--- config.mk ---
export PLATFORM = ihp-sg13g2
export DESIGN_NAME = pe_uno_seq
export DESIGN_NICKNAME = d
export VERILOG_FILES = /design/src/rtl/pe_uno_seq.sv
export SDC_FILE = /design/constraint.sdc
export NUM_CORES = 1
export LEC_CHECK = 0
export BUFFER_PORTS_ARGS = -buffer_cell sg13g2_buf_4
export CORE_MARGIN = 17
export CORE_UTILIZATION = 40
export CTS_CLUSTER_SIZE = 5
export DETAILED_ROUTE_END_ITERATION = 12
export SYNTH_ARGS = -nofsm -noshare
export SYNTH_HDL_FRONTEND = slang
export SYNTH_SLANG_ARGS = --single-unit
--- constraint.sdc ---
create_clock -name clk -period 1.2 [get_ports clk]
set_input_delay 0.12 -clock clk [delete_from_list [all_inputs] [get_ports clk]]
set_output_delay 0.12 -clock clk [all_outputs]
set_load 0.02 [all_outputs]
--- src/rtl/pe_uno_seq.sv ---
// Sequencer for one column of unary-mode PEs: accepts (mode, len) commands, streams x operands,
// drives per-stage coefficients from a programmable table and returns one result per operand.
module pe_uno_seq #(
  parameter int N_PE   = 4,
  parameter int MUL_BW = 16,
  parameter int ACC_BW = 32,
  parameter int LEN_BW = 8,
  localparam int IDX_BW = $clog2(N_PE + 1)
) (
  input  logic                   clk,
  input  logic                   rst_n,
  input  logic                   cmd_valid,
  output logic                   cmd_ready,
  input  logic [1:0]             cmd_mode,
  input  logic [LEN_BW-1:0]      cmd_len,
  output logic                   cmd_err,
  input  logic                   in_valid,
  output logic                   in_ready,
  input  logic [MUL_BW-1:0]      in_x,
  input  logic                   cfg_we,
  input  logic [1:0]             cfg_mode,
  input  logic [IDX_BW-1:0]      cfg_idx,
  input  logic [MUL_BW-1:0]      cfg_data,
  output logic                   cfg_err,
  output logic [1:0]             pe_mode,
  output logic [ACC_BW-1:0]      pe_mac,
  output logic [MUL_BW-1:0]      pe_var,
  output logic [N_PE*MUL_BW-1:0] pe_wc,
  input  logic [ACC_BW-1:0]      pe_o,
  output logic                   res_valid,
  output logic [ACC_BW-1:0]      res_data,
  output logic                   busy,
  output logic                   done
);

  typedef enum logic [2:0] {
    S_IDLE,
    S_LOAD,
    S_STREAM,
    S_DRAIN,
    S_DONE
  } state_e;

  localparam logic [IDX_BW-1:0] IDX_MAX = IDX_BW'(N_PE);

  state_e            state_q, state_d;
  logic [1:0]        mode_q, mode_d;
  logic [LEN_BW-1:0] rem_q, rem_d;
  logic [N_PE:0]     vld_q;
  logic              cmd_err_q, cfg_err_q;
  logic [MUL_BW-1:0] tbl_q [4][N_PE+1];

  logic cmd_hs, cmd_legal, in_hs, cfg_ok;
  logic drive_mode, drive_coef;
  logic [ACC_BW-1:0] mac_ext;

  assign cmd_hs    = cmd_valid & cmd_ready;
  assign cmd_legal = (cmd_mode != 2'b00) && (cmd_len != '0);
  assign in_hs     = in_valid & in_ready;
  // A write that lands on the same cycle as a command handshake is refused so the command sees the old table.
  assign cfg_ok    = cfg_we && (state_q == S_IDLE) && (cfg_mode != 2'b00) &&
                     (cfg_idx <= IDX_MAX) && !cmd_hs;

  always_comb begin
    state_d   = state_q;
    mode_d    = mode_q;
    rem_d     = rem_q;
    cmd_ready = 1'b0;
    in_ready  = 1'b0;
    unique case (state_q)
      S_IDLE: begin
        cmd_ready = 1'b1;
        if (cmd_valid && cmd_legal) begin
          state_d = S_LOAD;
          mode_d  = cmd_mode;
          rem_d   = cmd_len;
        end
      end
      S_LOAD: state_d = S_STREAM;
      S_STREAM: begin
        in_ready = 1'b1;
        if (in_valid) begin
          rem_d = rem_q - LEN_BW'(1);
          if (rem_q == LEN_BW'(1)) state_d = S_DRAIN;
        end
      end
      // Leave one cycle early: the entry in the top slot is the last result and retires this cycle.
      S_DRAIN: if (vld_q[N_PE-1:0] == '0) state_d = S_DONE;
      S_DONE:  state_d = S_IDLE;
      default: state_d = S_IDLE;
    endcase
  end

  always_ff @(posedge clk or negedge rst_n) begin
    if (!rst_n) begin
      state_q   <= S_IDLE;
      mode_q    <= '0;
      rem_q     <= '0;
      vld_q     <= '0;
      cmd_err_q <= 1'b0;
      cfg_err_q <= 1'b0;
    end else begin
      state_q   <= state_d;
      mode_q    <= mode_d;
      rem_q     <= rem_d;
      vld_q     <= {vld_q[N_PE-1:0], in_hs};
      cmd_err_q <= cmd_hs & ~cmd_legal;
      cfg_err_q <= cfg_we & ~cfg_ok;
    end
  end

  always_ff @(posedge clk or negedge rst_n) begin
    if (!rst_n) begin
      tbl_q <= '{default: '0};
    end else if (cfg_ok) begin
      tbl_q[cfg_mode][cfg_idx] <= cfg_data;
    end
  end

  assign drive_mode = (state_q == S_LOAD) || (state_q == S_STREAM) || (state_q == S_DRAIN);
  assign drive_coef = drive_mode || (state_q == S_DONE);

  assign pe_mode = drive_mode ? mode_q : 2'b00;
  assign mac_ext = ACC_BW'($signed(tbl_q[mode_q][N_PE]));
  assign pe_mac  = drive_coef ? (mac_ext << MUL_BW) : '0;
  assign pe_var  = in_hs ? in_x : '0;

  // Stage k consumes the coefficients in descending order, starting just below the mac seed.
  for (genvar g = 0; g < N_PE; g++) begin : g_wc
    assign pe_wc[g*MUL_BW +: MUL_BW] = drive_coef ? tbl_q[mode_q][N_PE-1-g] : '0;
  end

  assign res_valid = vld_q[N_PE];
  assign res_data  = res_valid ? pe_o : '0;
  assign busy      = (state_q != S_IDLE);
  assign done      = (state_q == S_DONE);
  assign cmd_err   = cmd_err_q;
  assign cfg_err   = cfg_err_q;

endmodule

---- Yosys cells after proc, flatten, opt, wreduce, memory -nomap -nowiden ----
Index checks and enable logic that the tools add are counted.
word-level totals
  register bits ........................... 340
  bits in latches ......................... 0
  RAM bits ................................ 0
  bits in read-only memories .............. 0
  input port bits ......................... 84
  output and inout port bits .............. 153
  logic and storage cells ................. 99
  memories kept ........................... 0
operators by class
  add/subtract/negate cells ............... 1
  multipliers ............................. 0
  divide/modulo/power cells ............... 0
  $lt $le $gt $ge ......................... 6
  equal/unequal tests ..................... 9
  shifts and indexed selects .............. 0
  multiplexer cells ....................... 26
  bitwise logic cells ..................... 9
  reductions and logical operators ........ 22
operators by type and width
  kind                                                 number
  bitwise mux 320 bit                                  1
  2-to-1 mux 80 bit                                    3
  binary-select mux 80 bit (select 2 bit)              1
  demux 80 bit (select 2 bit)                          1
  2-to-1 mux 16 bit                                    6
  2-to-1 mux 32 bit                                    2
  demux 16 bit (select 3 bit)                          1
  2-to-1 mux 8 bit                                     2
  case mux 8 bit (2 select lines)                      1
  2-to-1 mux 3 bit                                     4
  case mux 3 bit (4 select lines)                      1
  equality test 8 x 1 -> 1 bit, second input constant  1
  logical AND 1 bit                                    8
  nonzero test 8 bit                                   1
  subtractor 8 x 1 -> 8 bit, second input constant     1
  equality test 3 x 2 -> 1 bit, second input constant  2
  >= comparator 3 bit, second input constant           2
  != test 2 bit, second input constant                 3
  inverter 2 -> 3 bit                                  2
  nonzero test 2 bit                                   3
  AND 1 bit                                            4
  >= comparator 4 bit, second input constant           1
  zero test 4 bit                                      1
  < comparator 4 x 1 -> 1 bit, second input constant   1
  other kinds (16)                                     20

---- Longest topological paths before layout ----
Gate-level depths: netlist (run 1).
  depth in word-level cells ............... 8
  gate-level depth with buffers ........... 8
  gate-level depth less buffers ........... 5

---- Worst setup path before layout (run 1) ----
OpenSTA, ideal clock, no wires.
  kind .................................... flip-flop to flip-flop
  start point ............................. reg state_q[2]
  end point ............................... reg tbl_q[133] in the netlist's numbering
  library setup time ...................... 0.122 ns
  data arrival time ....................... 1.213 ns
  setup slack ............................. -0.135 ns
  stages on the path, launching flop included .. 9
  period minus slack after synthesis ...... 1.335 ns
  path through ............................ dfrbpq_1 > buf_8 > nor3_2 > inv_2 > nor3_2 > nor2b_2 > buf_8 > buf_16 > mux2_1
on the way
  cells in the longest elaborated chain, start to end .. 5
  elaborated cells on any way between the ends .. 8
  those cells by class .................... 1 x mux; 1 x bitwise; 6 x reduce/logical
ends and longest elaborated chain
  element                        line  RTL
  start, declared                46    state_e state_q, state_d;
  start signal, assigned         103   state_q <= state_d;
  zero test 3 bit                70    unique case (state_q)
  2-to-1 mux 1 bit               70
  via cmd_ready                  13    output logic cmd_ready,
  AND 1 bit                      57    assign cmd_hs = cmd_valid & cmd_ready;
  zero test 1 bit                62    (cfg_idx <= IDX_MAX) && !cmd_hs;
  logical AND 1 bit              62
  end signal, assigned by index  116   tbl_q[cfg_mode][cfg_idx] <= cfg_data;
  end, declared                  51    logic [MUL_BW-1:0] tbl_q [4][N_PE+1];
The timed path passes the listed nets, and every way through them passes these cells.
A chain may end at the register's enable or synchronous reset.

---- Worst setup path in the final report (run 1) ----
  start point ............................. reg state_q[1]
  end point ............................... out pe_wc[11]
on the way
  cells in the longest elaborated chain, start to end .. 5
  elaborated cells on any way between the ends .. 8
  those cells by class .................... 4 x eq/ne; 1 x mux; 3 x reduce/logical
ends and longest elaborated chain
  element                                                                              line  RTL
  equality test 3 x 1 -> 1 bit / equality test 3 x 2 -> 1 bit (equally long branches)  120   assign drive_mode = (state_q == S_LOAD) || (state_q == S_STREAM) || (state_q == S_DRAIN);
  logical OR 1 bit (2 in series)                                                       120
  logical OR 1 bit (*)                                                                 121   assign drive_coef = drive_mode || (state_q == S_DONE);
  2-to-1 mux 16 bit (*)                                                                130   assign pe_wc[g*MUL_BW +: MUL_BW] = drive_coef ? tbl_q[mode_q][N_PE-1-g] : '0;
  end, declared                                                                        28    output logic [N_PE*MUL_BW-1:0] pe_wc,
Every way passes the cells marked *; elsewhere a longest branch is shown, timed or not.

==> impl_metrics.ini, run 1 <==
[critical_path]
critPathRequiredTime_ns = 1.08
cp.arrival_ns = 1.30
critPathBufInv = 6
path_class = flop to primary output
worst_setup_path_end_kind = primary output
r2r_slack_ns = -0.11
worstSetupStartpointType = flop
crit_path_max_fanout = 8
cpLargestDelayFamily = buffers and inverters
cp_cell_sequence = buf_2 > nor2_2 > xor2_1 > buf_2 > buf_16 > buf_8 > buf_8 > nor2_2 > buf_4
slowest_stage = dfrbpq_1
critical-path-max-stage-delay_ns = 0.17

[drt]
ant_nets = 0
drt_iter0_drc = 335
drc = 0
routed-via-count = 9202
dr.pass1.iters = 4
routedWlPerCell_um = 34.3
wirelength_mm = 51.5
viasPerCell = 6.13

[placed_design]
place_area_um2 = 27500
place.gp.congestion = 0.609
port_buffers = 220
post-place-ws_ns = -0.182
dp_hpwl_mm = 38.7

[synth]
synth.area.top_cells = dfrbpq_1 55%, mux2_1 26%, a22oi_1 3.8%
syn_avg_cell_area_um2 = 22.1
synth_xor_area_frac = 0.000631
syn_inst = 1042
synth_top_area_cell = dfrbpq_1
seq_area_frac_synth = 0.554
synth_compound_area_frac = 0.0483
synth_cell_types = 32
synth.top_cell.area_share = 0.554
synth_comb_area_leader = multiplexers
synth_seq_cells = 260
synthSimpleGateAreaFrac = 0.0784
syn_area_um2 = 23000
muxShareOfSynthArea = 0.256
synth_warnings = 1

[final_layout]
final_cell_mix = 325 x mux2_1, 257 x dfrbpq_1, 191 x buf_4
nets = 1584
area_growth_pct = 43.8
drive_gt1_frac = 0.355
layout_commonest_cell = mux2_1
fin_area_um2 = 33100
diodes = 0
n_fill_cell = 2636

[die]
die_area_um2 = 74900
ios = 237
dieHeight_um = 274
die_w_um = 274
initial_utilization = 0.410
core_area_um2 = 56000
taps = 0
rows = 62

[timing]
skew_ns = 0.00899
fmax_mhz = 706
whs_ns = 0.0244
finalCritPeriodShare = 1.18
rsz0062_at_grt = true
final.setup.tns_ns = -22.81
slew_viol_final = 0
report.final.hold_viol_count = 0
setup_viol = 265
tightest_slew_ns = 0.322
period_needed_ns = 1.42
setup_slack_ns = -0.216
slew_headroom = 0.871
drv_fanout = 0

[hold_path]
hold_class = input pin to flop

[cts]
htree_levels = 3
cts_tree = built
clkSlewWorstSetupHoldPaths_ns = 0.02
cts_buffers = 61
insertion_delay_ns = 0.34
cts_sinks = 260
clock_path_buffers = 3
cts_root_buffer = buf_8

[grt]
grt_use_total = 0.0882
gr-total-overflow = 0
grt_max_degree = 9
grt_pass1_vias = 10219
antenna_found_initial = 0
grt_pass1_wl_mm = 77.6

[flow_run]
cap_violations = 0

[power]
vdd_ir_drop_max_mv = 20.8
p_sw_uw = 7460
powerDensity_nw_per_um2 = 1020
combinationalPowerShare = 0.288
netSwitchingFraction = 0.221
p_int_uw = 26300
pwr-share-seq = 0.407
power_frac_clock = 0.305
p_leak_uw = 1.81

[run_status]
outcome = finished with violations
violations = setup timing
==> registers in the layout, summed over array words and instances, names as in the netlist <==
| signal | count |
|---|---|
| rem_q | 8 |
| mode_q | 2 |
| state_q | 3 |
| tbl_q | 240 |
| vld_q | 5 |
| cmd_err | 1 |
| cfg_err | 1 |
==> path summary, 6_finish.rpt <==
path	startpoint	cells past startpoint	endpoint
hold / removal	cfg_data[15]	2	tbl_q[15]$_DFFE_PN0P_
max in group asynchronous	rst_n	5	rem_q[7]$_DFFE_PN0P_
hold reg to reg	vld_q[2]$_DFF_PN0_	0	vld_q[3]$_DFF_PN0_
min in group asynchronous	rst_n	2	tbl_q[31]$_DFFE_PN0P_
setup reg to reg	state_q[2]$_DFFE_PN0P_	10	rem_q[5]$_DFFE_PN0P_
setup / recovery	state_q[1]$_DFFE_PN0P_	9	pe_wc[11]
==> power by group through the flow <==
stage / Clock, uW / Sequential, uW / Combinational [uW]
final: 10300 / 13700 / 9700
after global routing: 10600 / 13800 / 10300
after CTS: 10300 / 13700 / 9100
after detailed placement: 0 / 13800 / 6980
after global placement: 0 / 13800 / 6910
after floorplan: 0 / 13600 / 3780
==> layout make-up <==
class                      count  area [um2]  share of cell area
clock buffer                  65        2750              0.0832
inverter                      13        76.2             0.00230
multi-input combinational    639        9090               0.275
sequential                   260       12700               0.385
tie                           16         116             0.00351
timing repair buffer         509        8290               0.251
==> timing repair <==
item,in CTS,in global routing
pin swaps,52,14
resized for setup,218,85
hold endpoints to repair,15,7
endpoints found under the setup margin,192,362
setup buffers,32,9
hold buffers,9,3
==> stage by stage <==
stage           util  std cells  power [uW]
6_report       0.590       1502       33700
5_1_grt        0.590       1502       34700
4_1_cts        0.576       1492       33100
3_5_place_dp   0.491       1388       20800
3_3_place_gp   0.491       1386       20700
2_1_floorplan      -       1057       17400
==> cell usage after synthesis, drive strengths merged <==
cell type and instances:
mux2 325, dfrbpq 260, buf 129, nor2 98, a22oi 81, and2 56, inv 13, o21ai 13
nand3 11, nand2b 9, nor4 8, nand2 7, nor3 6, a221oi 4, nor2b 4, a21o 3
nand4 3, or2 3, a21oi 2, and3 2, or3 2, nand3b 1, tielo 1, xor2 1
==> layer usage <==
metal | vias to the layer above | GRT usage | routed length (um)
Metal2 | 4320 | 0.211 | 26700
Metal4 | 0 | 0 | 813
Metal5 | - | 0 | 0
Metal1 | 4768 | - | -
Metal3 | 114 | 0.148 | 24000
==> cells by family (layout without fill, tap and decap cells) <==
kind of cell	count (synthesis)	after routing
XOR/XNOR	1	1
AO/OA/AOI/OAI	103	103
other	1	16
flip-flops	260	260
multiplexers	325	325
buffers and inverters	142	587
AND/OR/NAND/NOR	210	210
Power figures use the tool's default switching activity.
==> run 2, diff against run 1 <==
- CORE_ASPECT_RATIO: default -> 2
- CORE_MARGIN: 17 -> 20
- CORE_UTILIZATION: 40 -> 35
==> run 2 against run 1 <==
The flow still finishes with violations (setup timing). Clock power is 6% higher. Wire length rose by 6.0%. Worst setup slack improved by 0.0019 ns. Design area grew 4.3%. Largest power group unchanged.
==> impl_metrics.ini, run 2 (synthesized netlist as in run 1, its figures left out) <==
[critical_path]
crit_path_frequent_cell = buf_2
cpLargestDelayFamily = buffers and inverters
slowest_stage = dfrbpq_2
critPathRequiredTime_ns = 1.36
critPathBufInv = 10
cp_cell_sequence = buf_1 > nor3_2 > buf_2 > buf_2 > buf_2 > buf_2 > buf_2 > buf_2 > buf_2 > buf_2 > buf_2 > nand3_1 > and2_1
r2r_slack_ns = -0.21
worstSetupStartpointType = flop
worst_r2r_path_depth = 13
cp.depth = 13
critPathLaunch = state_q[1]$_DFFE_PN0P_
worst_setup_path_end_kind = flop
path_class = flop to flop
critical-path-max-stage-delay_ns = 0.19
cp.arrival_ns = 1.58
crit_path_max_fanout = 4
r2r_end = cfg_err$_DFF_PN0_
rr_startpoint = state_q[1]$_DFFE_PN0P_

[grt]
grt_pass1_wl_mm = 79.8
grt_pass1_vias = 10314
gr-total-overflow = 0
grt_use_total = 0.0800
antenna_found_initial = 0
grt_max_degree = 9

[final_layout]
final_cell_mix = 325 x mux2_1, 255 x dfrbpq_1, 160 x buf_4
largest-register = tbl_q
drive_gt1_frac = 0.378
area_growth_pct = 50.0
n_fill_cell = 3286
stdcell_count = 1526
finish.utilization = 0.531
top_regs = tbl_q: 240 flops, rem_q: 8 flops, vld_q: 5 flops
diodes = 0
layout_commonest_cell = mux2_1
largest_reg_flops = 240
nets = 1608

[timing]
period_needed_ns = 1.41
skew_ns = 0.00932
drv_fanout = 0
final.setup.tns_ns = -35.85
setup_slack_ns = -0.215
tightest_slew_ns = 0.286
slew_headroom = 0.886
rsz0062_at_grt = true
report.final.hold_viol_count = 0
finalCritPeriodShare = 1.18
slew_viol_final = 0
setup_viol = 337
fmax_mhz = 707

[cts]
insertion_delay_ns = 0.28
cts_sinks = 260
clkSlewWorstSetupHoldPaths_ns = 0.02
htree_levels = 3
clock_path_buffers = 3
cts_tree = built
cts_buffers = 61
cts_root_buffer = buf_16

[placed_design]
place.gp.congestion = 0.562
dp_hpwl_mm = 42.4
dp_cells = 1402
port_buffers = 220

[die]
die_w_um = 221
dieHeight_um = 402
taps = 0
core_area_um2 = 65000
rows = 95
initial_utilization = 0.354
ios = 237
die_area_um2 = 89000

[drt]
routed-via-count = 9464
drt_iter0_drc = 375
dr.pass1.iters = 4
drc = 0
wirelength_mm = 54.6
viasPerCell = 6.20
ant_nets = 0
routedWlPerCell_um = 35.8

[flow_run]
cap_violations = 0

[run_status]
outcome = finished with violations
violations = setup timing

[hold_path]
hold_class = input pin to flop
holdPathStages = 3
min_to = rem_q[4]$_DFFE_PN0P_
min_from = cmd_len[4]

[power]
powerDensity_nw_per_um2 = 1030
p_leak_uw = 2.32
vdd_ir_drop_max_mv = 12.8
==> run 2: cell count changes in the layout (fill, tap and decap cells not counted), moves of 2 or more <==
| cell | before | now |
|---|---|---|
| nand2b_2 | 3 | 1 |
| dfrbpq_2 | 3 | 5 |
| buf_1 | 113 | 126 |
| nor2_1 | 40 | 19 |
| dlygate4sd3_1 | 12 | 2 |
| nand2b_1 | 6 | 8 |
| buf_4 | 191 | 160 |
| dfrbpq_1 | 257 | 255 |
| buf_8 | 131 | 149 |
| buf_16 | 83 | 114 |
| nor2_2 | 58 | 79 |
| buf_2 | 44 | 47 |
==> run 2: per-stage QoR <==
| step | cell area [um2] | worst slack (ns) | power, uW | hold WS [ns] |
|---|---|---|---|---|
| 2_1_floorplan | 23300 | -0.131 | 17400 | 0.202 |
| 3_3_place_gp | 27900 | -0.179 | 20700 | 0.206 |
| 3_5_place_dp | 27900 | -0.168 | 20800 | 0.209 |
| 4_1_cts | 33500 | -0.206 | 34800 | 0.00160 |
| 5_1_grt | 34500 | -0.291 | 36600 | 0.00388 |
| 6_report | 34500 | -0.215 | 35500 | 0.0351 |
==> run 2: layout make-up <==
type                            instances  area (um2)  area share
Sequential cell                       260       12700       0.370
Multi-Input combinational cell        639        9160       0.266
Inverter                               13        76.2     0.00221
Tie cell                               16         116     0.00337
Clock buffer                           65        2950      0.0855
Timing Repair Buffer                  533        9430       0.274
==> run 2: worst reg2reg max path, stage by stage (launching register included) <==
cell	delay [ns]
dfrbpq_2	0.19
buf_1	0.08
nor3_2	0.15
buf_2	0.12
buf_2	0.07
buf_2	0.07
buf_2	0.07
buf_2	0.06
buf_2	0.07
buf_2	0.07
buf_2	0.07
buf_2	0.07
nand3_1	0.10
and2_1	0.10
==> run 2: what timing repair did <==
action | CTS | global route
setup buffers | 45 | 27
endpoints found under the hold margin | 2 | 0
endpoints found under the setup margin | 247 | 365
gates resized for setup | 280 | 119
pin swaps | 108 | 67
cloned | 0 | 0
hold buffers | 2 | 0
==> run 2: metal layers <==
layer	wire (um)	global-route usage	vias to the layer above
Metal1	-	-	4841
Metal2	30500	0.208	4473
Metal4	1320	0.000443	0
Metal5	0	0	-
Metal3	22800	0.120	150
==> run 2: how the worst max path moves through the flow <==
stage,end,slack (ns)
floorplan,tbl_q[133]$_DFFE_PN0P_,-0.13
global placement,tbl_q[2]$_DFFE_PN0P_,-0.18
detailed placement,tbl_q[15]$_DFFE_PN0P_,-0.17
CTS,pe_mac[22],-0.21
global route,pe_mac[16],-0.29
finish,cfg_err$_DFF_PN0_,-0.21
==> run 2: report_power, final <==
part	switching [uW]	total (uW)	internal, uW
clock network	3080	10900	7840
registers	452	13800	13300
logic	4260	10900	6600
